--- config.mk ---
export PLATFORM = asap7
export DESIGN_NAME = ctrl_pipe
export DESIGN_NICKNAME = d
export VERILOG_FILES = /design/src/rtl/ctrl_pipe.sv
export SDC_FILE = /design/constraint.sdc
export NUM_CORES = 1
export LEC_CHECK = 0
export BUFFER_PORTS_ARGS = -buffer_cell BUFx2_ASAP7_75t_R
export CAP_MARGIN = 20
export CELL_PAD_IN_SITES_DETAIL_PLACEMENT = 0
export CELL_PAD_IN_SITES_GLOBAL_PLACEMENT = 1
export CORE_ASPECT_RATIO = 0.8
export CORE_MARGIN = 0.75
export CORE_UTILIZATION = 38
export CORNER = BC
export DETAILED_ROUTE_END_ITERATION = 6
export PLACE_DENSITY_LB_ADDON = 0.12
export SYNTH_ARGS = -nofsm -noshare
export SYNTH_HDL_FRONTEND = slang
export SYNTH_SLANG_ARGS = --single-unit
--- constraint.sdc ---
# times in ps, capacitances in fF
create_clock -name clk -period 225 [get_ports clk]
set_input_delay 11.25 -clock clk [delete_from_list [all_inputs] [get_ports clk]]
set_output_delay 11.25 -clock clk [all_outputs]
set_load 5 [all_outputs]
--- src/rtl/ctrl_pipe.sv ---
// ctrl_pipe: carries the decoder control word and register indices through
// ID/EX, EX/MEM and MEM/WB. Generates the load-use stall, the flush bubble,
// the ALU operand forwarding selects and a saturating stall-cycle counter.
module ctrl_pipe #(
  parameter int CNT_W = 16
) (
  input  logic             clk,
  input  logic             rstn,
  input  logic [31:0]      ctrl_id,
  input  logic [4:0]       rd_id,
  input  logic [4:0]       rs1_id,
  input  logic [4:0]       rs2_id,
  input  logic             flush,
  output logic [31:0]      ctrl_ex,
  output logic [31:0]      ctrl_mem,
  output logic [31:0]      ctrl_wb,
  output logic [4:0]       rd_ex,
  output logic [4:0]       rd_mem,
  output logic [4:0]       rd_wb,
  output logic             stall,
  output logic [1:0]       fwd_a,
  output logic [1:0]       fwd_b,
  output logic [CNT_W-1:0] stall_cnt
);

  localparam logic [1:0] M_LOAD = 2'd2;
  localparam int         B_WB   = 12;

  logic [4:0] rs1_ex;
  logic [4:0] rs2_ex;
  logic       hazard;
  logic       bubble;

  // MEM result has priority over the older WB value for the same register.
  function automatic logic [1:0] fwd_sel(
    input logic [4:0]  rs,
    input logic [31:0] c_mem,
    input logic [4:0]  r_mem,
    input logic [31:0] c_wb,
    input logic [4:0]  r_wb
  );
    if (c_mem[B_WB] && (r_mem != 5'd0) && (r_mem == rs))
      return 2'd1;
    else if (c_wb[B_WB] && (r_wb != 5'd0) && (r_wb == rs))
      return 2'd2;
    else
      return 2'd0;
  endfunction

  // Load-use detection; a taken branch flushes ID anyway, so it suppresses the stall.
  always_comb begin
    hazard = (ctrl_ex[9:8] == M_LOAD) && (rd_ex != 5'd0) &&
             ((rd_ex == rs1_id) || (rd_ex == rs2_id));
    stall  = hazard && !flush;
    bubble = flush || stall;
  end

  // Operand selects for the instruction currently in EX.
  always_comb begin
    fwd_a = fwd_sel(rs1_ex, ctrl_mem, rd_mem, ctrl_wb, rd_wb);
    fwd_b = fwd_sel(rs2_ex, ctrl_mem, rd_mem, ctrl_wb, rd_wb);
  end

  // ID/EX register: takes the decoded instruction or an all-zero bubble.
  always_ff @(posedge clk or negedge rstn) begin
    if (!rstn) begin
      ctrl_ex <= '0;
      rd_ex   <= '0;
      rs1_ex  <= '0;
      rs2_ex  <= '0;
    end else if (bubble) begin
      ctrl_ex <= '0;
      rd_ex   <= '0;
      rs1_ex  <= '0;
      rs2_ex  <= '0;
    end else begin
      ctrl_ex <= ctrl_id;
      rd_ex   <= rd_id;
      rs1_ex  <= rs1_id;
      rs2_ex  <= rs2_id;
    end
  end

  // EX/MEM and MEM/WB advance unconditionally every cycle.
  always_ff @(posedge clk or negedge rstn) begin
    if (!rstn) begin
      ctrl_mem <= '0;
      rd_mem   <= '0;
      ctrl_wb  <= '0;
      rd_wb    <= '0;
    end else begin
      ctrl_mem <= ctrl_ex;
      rd_mem   <= rd_ex;
      ctrl_wb  <= ctrl_mem;
      rd_wb    <= rd_mem;
    end
  end

  // Saturating count of stalled cycles.
  always_ff @(posedge clk or negedge rstn) begin
    if (!rstn)
      stall_cnt <= '0;
    else if (stall && (stall_cnt != {CNT_W{1'b1}}))
      stall_cnt <= stall_cnt + CNT_W'(1);
  end

endmodule
==> out/metrics.cfg, run 1 <==
[pwr]
power_density_nw_per_um2=18100
power.total_mw=2.12
power_leakage_nw=57.7
vdd_drop_max_uv=7220

[critical_path]
crit_arrival_ps=268
r2r_start=rd_ex[0]$_DFF_PN0_
start_kind=flip-flop
ff2ff_path_depth=7
end_kind=flip-flop
path_class=reg2reg
worstPathMaxFanout=16
crit_required_ps=269
timing.rr.end=stall_cnt[5]$_DFFE_PN0P_
r2r_slack_ps=0.9

[sta]
drv_slew=0
grt_setup_unrepaired=yes
clock_skew_ps=4.98
hold_viol_final=0
max_slew_margin_pct=55.1
worst_slew_pin_slew_ps=144
fin_crit_sh_pct=99.6
finalSetupViolCount=0
min_period_ps=224
clock.fmax_ghz=4.46
setup_ws_ps=0.947

[synth]
synth.avg_cell_area_sq_um=0.180
ys_seq_area_share_pct=69.4
synth_compound_area_share_pct=0.760
yosys_warnings=1
yosys.area.top_type=DFFASRHQNx1
synth_comb_area_leader=simple AND/OR/NAND/NOR gates
synthCells=416
synth_area_sq_um=74.8
ys_seq_elements=137
synth_xor_xnor_area_share_pct=9.40
yosys.area_share.simple_pct=11.7
synthAdderAreaFrac_pct=0
synthDistinctLibCells=24
synth.top_cell.area_share_pct=69.4
synth_area_leaders=DFFASRHQNx1 (69%), INVx1 (7.7%), XNOR2x2 (6.0%)

[die]
chipHeight_microns=14.0
top_level_ports=182
rows=46
floorplan.initialDensity_pct=38.4
core_sq_um=194
die_w_microns=17.2
dieArea_sq_um=241

[detailed_routing]
wl_per_cell_microns=1.48
wl_m4_microns=133
vias=5453
m3_length_microns=787
vias_per_cell=5.13
drt_iter0_drc=71
drt-m2-wl_microns=564
drc=0
finalWirelength_mm=1.57
first_pass_iters=4
ant_nets=0

[min_path]
hold_depth=5
hold_path_class=in2reg
holdPathEnd=rs2_ex[1]$_DFF_PN0_
min-delay-start=rs2_id[1]

[clock_network]
h-tree-depth=4
cts_tree=built
clock-sinks=137
cts.clk_slew.worst_paths_ps=11
clkLatencyLatePin_ps=61
cts_buffers=17
cts_buffer_depth=2
cts-root-buf=BUFx4

[grt]
grt_usage_pct=8.22
grt_max_degree=48
grt_pass1_wl_mm=2.53
grt_pass1_vias=5489
overflow=0

[placement]
place_congestion=0.560
port-buffer-count=181
post-place-ws_ps=10.1
dp_hpwl_mm=1.09
place_inst=834

[run]
maxCapViolations=0

[finish]
final_common_cell=BUFx2
stdcell_count=1063
fin_nets=1010
num_antenna_cells=0
syn2layout_area_growth_pct=57.0
drive_gt1_share_pct=52.8
final_cell_mix=BUFx2 (366), DFFASRHQNx1 (137), TIEHIx1 (137)

[run_status]
status=finished clean

==> Yosys cell counts <==
master and instances:
NOR2x1 5, OR4x1 5, NOR3x1 3, INVx1 131, AND5x1 2, OR3x1 3
BUFx3 4, NAND2x1 3, XOR2x2 6, BUFx6f 2, OA21x2 1, AND3x1 7
BUFx2 1, OR5x1 5, AND2x2 47, AND4x1 8, AND4x2 3, XNOR2x2 28
TIEHIx1 1, XNOR2x1 9, AOI21x1 3, OAI21x1 1, DFFASRHQNx1 137, AND3x2 1
==> cell families after synthesis <==
kind of cell	count (synthesis)
flops	137
other cells	1
compound gates	5
xor+xnor	43
buf+inv	138
simple gates	92
==> how the worst max path moves through the flow <==
stage,from,end,slack (ps),depth (start not counted)
floorplan,stall_cnt[8]$_DFFE_PN0P_,stall_cnt[1]$_DFFE_PN0P_,9,6
CTS,rd_ex[3]$_DFF_PN0_,stall,-3,5
global placement,rd_ex[0]$_DFF_PN0_,ctrl_ex[13]$_DFF_PN0_,14,7
global route,rd_mem[3]$_DFF_PN0_,fwd_a[1],-6,6
detailed placement,rd_ex[1]$_DFF_PN0_,ctrl_ex[17]$_DFF_PN0_,10,7
finish,rd_ex[0]$_DFF_PN0_,stall_cnt[5]$_DFFE_PN0P_,0.9,7
==> per-stage QoR <==
step | setup TNS [ps] | hold slack, ps | instance area [sq um] | utilization, %
after floorplan | 0 | -5.65 | 80.7 | -
after global placement | 0 | 23.6 | 97.5 | 50.1
after detailed placement | 0 | 24.9 | 97.5 | 50.1
after CTS | -3.78 | -13.2 | 116 | 59.9
after global routing | -117 | -0.00262 | 117 | 60.3
final | 0 | 1.94 | 117 | 60.3
==> sequential cells by signal, indices dropped and copies added (netlist names) <==
register   cells
rd_wb          5
ctrl_wb       32
rd_ex          5
rs2_ex         5
rd_mem         5
stall_cnt     16
ctrl_ex       32
rs1_ex         5
ctrl_mem      32
==> layout make-up <==
cell class / count / area (sq um)
clock buffer: 22 / 4.36
tie: 137 / 5.99
tap: 92 / 2.68
multi-input combinational: 140 / 16.4
clock inverter: 8 / 0.700
sequential: 137 / 51.9
timing repair buffer: 396 / 29.6
fill: 1086 / 77.1
inverter: 131 / 5.74
==> timing repair <==
item | in CTS | in global routing
resized for setup | 7 | 0
pin swaps | 4 | 4
setup buffers | 10 | 1
endpoints found under the hold margin | 83 | 27
hold buffers | 176 | 13
endpoints found under the setup margin | 3 | 58
==> per-layer routing <==
layer  part of all wire [%]  global-route usage, %
M2                       36                   17.3
M3                       50                   17.1
M7                        0                      0
M4                      8.5                   3.03
M6                        0                      0
M5                      5.4                   2.93
==> critical path, cell delays in order (launching register included) <==
cell and delay, ps:
DFFASRHQNx1 51, XNOR2x2 29, OR5x1 35, AOI21x1 17, BUFx6f 21, BUFx3 16, AND3x1 20, XNOR2x1 16
==> power breakdown <==
part           internal, mW  switching, mW  total, mW
clock network         0.560          0.374      0.934
logic                 0.205          0.240      0.445
registers             0.716         0.0274      0.743
(Power assumes the default switching activity.)
==> run 2, diff against run 1 <==
BUFFER_PORTS_ARGS = -buffer_cell BUFx4_ASAP7_75t_R   (was -buffer_cell BUFx2_ASAP7_75t_R)
==> out/metrics.cfg, run 2 (same netlist as run 1, synthesis figures left out) <==
[detailed_routing]
first_pass_iters=3  ; -1
drt_iter0_drc=71  ; unchanged
drt-m2-wl_microns=566  ; +0.35%
vias=5304  ; -2.7%
m3_length_microns=761  ; -3.3%
finalWirelength_mm=1.53  ; -2.7%
vias_per_cell=5.17  ; +0.87%
wl_m4_microns=119  ; -11%
wl_per_cell_microns=1.49  ; +0.93%
drc=0  ; unchanged
ant_nets=0  ; unchanged

[finish]
syn2layout_area_growth_pct=60.1
final_common_cell=BUFx4
fin_nets=971  ; -3.9%
regArea_sq_um=51.9  ; unchanged
num_antenna_cells=0  ; unchanged
final_cell_mix=BUFx4 (177), BUFx2 (155), DFFASRHQNx1 (137), TIEHIx1 (137), INVx1 (130)
reg.largest.list=ctrl_ex x32, ctrl_mem x32, ctrl_wb x32
drive_gt1_share_pct=51.2  ; -1.6 points
stdcell_count=1025  ; -3.6%
multi_input_area_sq_um=16.5  ; +0.89%
fillCellCount=1028  ; -5.3%

[critical_path]
path_class=reg2out
r2r_start=rd_ex[3]$_DFF_PN0_
crit_arrival_ps=220  ; -48 ps
startpoint=rd_ex[3]$_DFF_PN0_
worstPathMaxFanout=4  ; -12
r2r_slack_ps=-5  ; -6 ps
end_kind=output pin
crit_end=stall
ff2ff_path_depth=7  ; unchanged
start_kind=flip-flop
crit_required_ps=214  ; -56 ps
timing.rr.end=stall_cnt[6]$_DFFE_PN0P_

[placement]
place_congestion=0.554  ; -1.0%
post-place-ws_ps=12.2  ; +2.07 ps
dp_hpwl_mm=1.09  ; -0.15%
port-buffer-count=181  ; unchanged
place_inst=834  ; unchanged

[min_path]
hold_path_class=in2async

[sta]
setup_ws_ps=-6.31  ; -7.26 ps
drv_slew=0  ; unchanged
worst_slew_pin_slew_ps=211  ; +67.5 ps
finalSetupViolCount=10  ; +10
hold_viol_final=0  ; unchanged
max_slew_margin_pct=34.0  ; -21 points
clock_skew_ps=4.72  ; -0.260 ps
grt_setup_unrepaired=yes
min_period_ps=231  ; +7.26 ps
fin_crit_sh_pct=103  ; +3.2 points
clock.fmax_ghz=4.32  ; -3.1%

[pwr]
power.internal_mw=1.46  ; -1.5%
power_leakage_nw=62.1  ; +7.7%
p_switching_mw=0.643  ; +0.26%
vdd_drop_max_uv=9540  ; +32%
pwr-share-clk_pct=42.0  ; -2.0 points
power_density_nw_per_um2=17600  ; -2.9%
pwr-share-comb_pct=22.6  ; +1.6 points
sequentialPowerShare_pct=35.4  ; +0.4 points
switching_share_pct=30.6  ; +0.38 points
power.total_mw=2.10  ; -0.98%

[clock_network]
clkLatencyLatePin_ps=62  ; about the same
cts_tree=built
h-tree-depth=4  ; unchanged
cts.clk_slew.worst_paths_ps=12  ; about the same
clock-sinks=137  ; unchanged
cts-root-buf=BUFx4
cts_buffers=17  ; unchanged
cts_buffer_depth=2  ; unchanged

[grt]
grt_usage_pct=8.11  ; -0.11 points
grt_pass1_wl_mm=2.49  ; -1.9%
grt_pass1_vias=5312  ; -3.2%
overflow=0  ; unchanged
grt_max_degree=58  ; +21%

[die]
rows=46  ; unchanged
top_level_ports=182  ; unchanged
floorplan.initialDensity_pct=38.4  ; unchanged
core_sq_um=194  ; unchanged
dieArea_sq_um=241  ; unchanged
die_w_microns=17.2  ; unchanged
chipHeight_microns=14.0  ; unchanged

[run_status]
violations=negative setup slack
status=finished, violations left

[run]
maxCapViolations=0  ; unchanged

run 2: final cells by class:
cell class,instances,area share [%]
sequential,137,43.4
timing repair buffer,357,26.8
multi-input combinational,140,13.8
tie,137,5.00
inverter,131,4.80
clock buffer,21,3.28
tap,92,2.24
clock inverter,10,0.694
run 2: power by group through the flow:
stage	logic (mW)	clock network, mW	registers [mW]
global placement	0.410	0	0.757
CTS	0.471	0.895	0.744
floorplan	0.251	0	0.756
global route	0.496	0.926	0.746
detailed placement	0.413	0	0.758
finish	0.475	0.883	0.744
run 2: how the worst min path moves through the flow:
stage,end,slack [ps],cells after the start
2_1_floorplan,ctrl_ex[0]$_DFF_PN0_,-6,0
3_3_place_gp,ctrl_wb[17]$_DFF_PN0_,30,1
3_5_place_dp,ctrl_wb[20]$_DFF_PN0_,30,1
4_1_cts,ctrl_ex[27]$_DFF_PN0_,0.2,5
5_1_grt,ctrl_ex[6]$_DFF_PN0_,0.04,5
6_report,ctrl_wb[30]$_DFF_PN0_,2,5
run 2: metrics by stage:
step / cell area, sq um / hold slack (ps) / setup TNS, ps / utilization, %
floorplan: 80.7 / -5.65 / 0 / -
global placement: 103 / 29.9 / 0 / 52.9
detailed placement: 103 / 30.2 / 0 / 52.9
CTS: 119 / 0.153 / -22.5 / 61.1
global route: 120 / 0.0407 / -115 / 61.6
finish: 120 / 2.08 / -35.9 / 61.6
run 2: worst max-delay path, stage by stage, from the launching register on:
cell,delay (ps)
DFFASRHQNx1,52
XNOR2x2,28
OR5x1,32
AOI21x1,14
BUFx6f,16
BUFx6f,13
run 2: repair_timing:
| item | CTS | global route |
|---|---|---|
| gates resized for setup | 7 | 6 |
| hold buffers | 145 | 8 |
| endpoints found under the setup margin | 3 | 18 |
| endpoints found under the hold margin | 104 | 8 |
| setup buffers | 5 | 2 |
| pin swaps | 5 | 3 |
run 2: layer usage:
layer | share of wire, % | vias to the layer above | track usage, %
M1 | - | 2054 | -
M2 | 37 | 2850 | 17.5
M3 | 50 | 290 | 16.4
M4 | 7.8 | 110 | 2.79
M5 | 5.3 | 0 | 3.18
M6 | 0 | 0 | 0
M7 | 0 | - | 0
==> run 3, diff against run 2 <==
GPL_ROUTABILITY_DRIVEN = 0   (was not set)
RECOVER_POWER = 25   (was not set)
SKIP_LAST_GASP = 1   (was not set)
==> out/metrics.cfg, run 3 (same netlist as run 1, synthesis figures left out) <==
[run_status]
status=finished, violations left
violations=negative setup slack

[critical_path]
end_kind=output pin
crit_required_ps=214  ; about the same
start_kind=flip-flop
crit_arrival_ps=220  ; about the same
worstPathMaxFanout=4  ; unchanged
path_class=reg2out

[placement]
port-buffer-count=181  ; unchanged
post-place-ws_ps=12.2  ; unchanged
place_inst=834  ; unchanged
dp_hpwl_mm=1.09  ; unchanged

[sta]
setup_ws_ps=-6.27  ; +0.0474 ps
min_period_ps=231  ; -0.0474 ps
finalSetupViolCount=11  ; +1
worst_slew_pin_slew_ps=212  ; +1.41 ps
drv_slew=0  ; unchanged
grt_setup_unrepaired=yes
max_slew_margin_pct=33.6  ; -0.44 points
hold_viol_final=0  ; unchanged
fin_setup_tns_ps=-31.8  ; +4.05 ps
whs_ps=2.43  ; +0.344 ps
clock.fmax_ghz=4.32  ; about the same
clock_skew_ps=4.65  ; -0.0646 ps
fin_crit_sh_pct=103  ; about the same

[clock_network]
cts_tree=built
cts.clk_slew.worst_paths_ps=12  ; about the same
cts_buffers=17  ; unchanged
clock-sinks=137  ; unchanged
cts-root-buf=BUFx4
cts_buffer_depth=2  ; unchanged
h-tree-depth=4  ; unchanged
clkLatencyLatePin_ps=62  ; about the same

[detailed_routing]
vias_per_cell=5.16  ; -0.19%
drc=0  ; unchanged
wl_m4_microns=111  ; -6.7%
first_pass_iters=2  ; -1
m3_length_microns=764  ; +0.39%
drt_iter0_drc=82  ; +15%
drt-m2-wl_microns=572  ; +1.1%
vias=5294  ; -0.19%
finalWirelength_mm=1.53  ; about the same
wl_per_cell_microns=1.49  ; about the same
ant_nets=0  ; unchanged

[finish]
num_antenna_cells=0  ; unchanged
fin_nets=971  ; unchanged
stdcell_count=1025  ; unchanged
reg.largest.list=ctrl_ex x32, ctrl_mem x32, ctrl_wb x32
final_common_cell=BUFx4
drive_gt1_share_pct=51.0  ; -0.21 points
syn2layout_area_growth_pct=59.8
fin_util_pct=61.4  ; -0.13 points
fillCellCount=1031  ; +0.29%
final_cell_mix=BUFx4 (177), BUFx2 (159), DFFASRHQNx1 (137), TIEHIx1 (137), INVx1 (130)

[grt]
grt_pass1_wl_mm=2.49  ; unchanged
grt_pass1_vias=5312  ; unchanged
grt_usage_pct=8.11  ; unchanged
grt_max_degree=58  ; unchanged
overflow=0  ; unchanged

[pwr]
vdd_drop_max_uv=9540  ; about the same
power_leakage_nw=61.8  ; -0.52%
pwr-share-comb_pct=22.5  ; about the same
switching_share_pct=30.6  ; about the same
power_density_nw_per_um2=17600  ; +0.14%
power.internal_mw=1.46  ; -0.12%
pwr-share-clk_pct=42.1  ; about the same
sequentialPowerShare_pct=35.4  ; about the same
p_switching_mw=0.643  ; about the same

[die]
top_level_ports=182  ; unchanged
die_w_microns=17.2  ; unchanged
floorplan.initialDensity_pct=38.4  ; unchanged
dieArea_sq_um=241  ; unchanged
chipHeight_microns=14.0  ; unchanged
rows=46  ; unchanged
core_sq_um=194  ; unchanged

[min_path]
hold_path_class=in2reg

[run]
maxCapViolations=0  ; unchanged

run 3: changes by cell type in the layout (fill, tap and decap cells not counted):
cell,change
BUFx2,+4
AND4x2,-2
BUFx6f,-3
BUFx3,-1
AND4x1,+2
run 3: path summary, 6_finish.rpt:
check                      depth (start not counted)              startpoint                       end  slack, ps
max reg2reg                                        7      rd_ex[3]$_DFF_PN0_  stall_cnt[9]$_DFFE_PN0P_         -4
min reg2reg                                        1  ctrl_mem[19]$_DFF_PN0_     ctrl_wb[19]$_DFF_PN0_         30
max                                                5      rd_ex[3]$_DFF_PN0_                     stall         -6
max in group asynchronous                          5                    rstn  stall_cnt[4]$_DFFE_PN0P_        134
min                                                5                rd_id[1]        rd_ex[1]$_DFF_PN0_          2
min in group asynchronous                          5                    rstn     ctrl_wb[10]$_DFF_PN0_         10
run 3: area by class of cell:
cell class                 instances  area [sq um]  share of cell area (%)
sequential                       137          51.9                    43.5
timing repair buffer             357          31.9                    26.7
clock buffer                      21          3.92                    3.28
clock inverter                    10         0.831                   0.696
inverter                         131          5.74                    4.81
tie                              137          5.99                    5.02
multi-input combinational        140          16.5                    13.8
tap                               92          2.68                    2.25
run 3: critical path, stage by stage (launching register included):
cell and delay, ps:
DFFASRHQNx1 52, XNOR2x2 28, OR5x1 32, AOI21x1 14, BUFx6f 16, BUFx6f 13
run 3: timing repair:
item	CTS	global route
hold buffers	145	8
gates resized for setup	7	4
pin swaps	5	2
endpoints found under the hold margin	104	8
setup buffers	5	2
endpoints found under the setup margin	3	18
run 3: power groups by stage:
stage | combinational, mW | sequential, mW | clock [mW]
5_1_grt | 0.493 | 0.747 | 0.926
2_1_floorplan | 0.251 | 0.756 | 0
3_3_place_gp | 0.410 | 0.757 | 0
6_report | 0.473 | 0.744 | 0.884
3_5_place_dp | 0.413 | 0.758 | 0
4_1_cts | 0.471 | 0.744 | 0.895
run 3: stage by stage:
step	area (sq um)	total power, mW
after floorplan	80.7	1.01
after detailed placement	103	1.17
final	119	2.10
after global routing	119	2.17
after CTS	119	2.11
after global placement	103	1.17
run 3: layer usage:
| metal | up-vias | share of wire [%] | track usage, % |
|---|---|---|---|
| M7 | - | 0 | 0 |
| M6 | 0 | 0 | 0 |
| M5 | 0 | 5.3 | 3.18 |
| M4 | 110 | 7.3 | 2.79 |
| M3 | 276 | 50 | 16.4 |
| M2 | 2854 | 37 | 17.5 |
| M1 | 2054 | - | - |
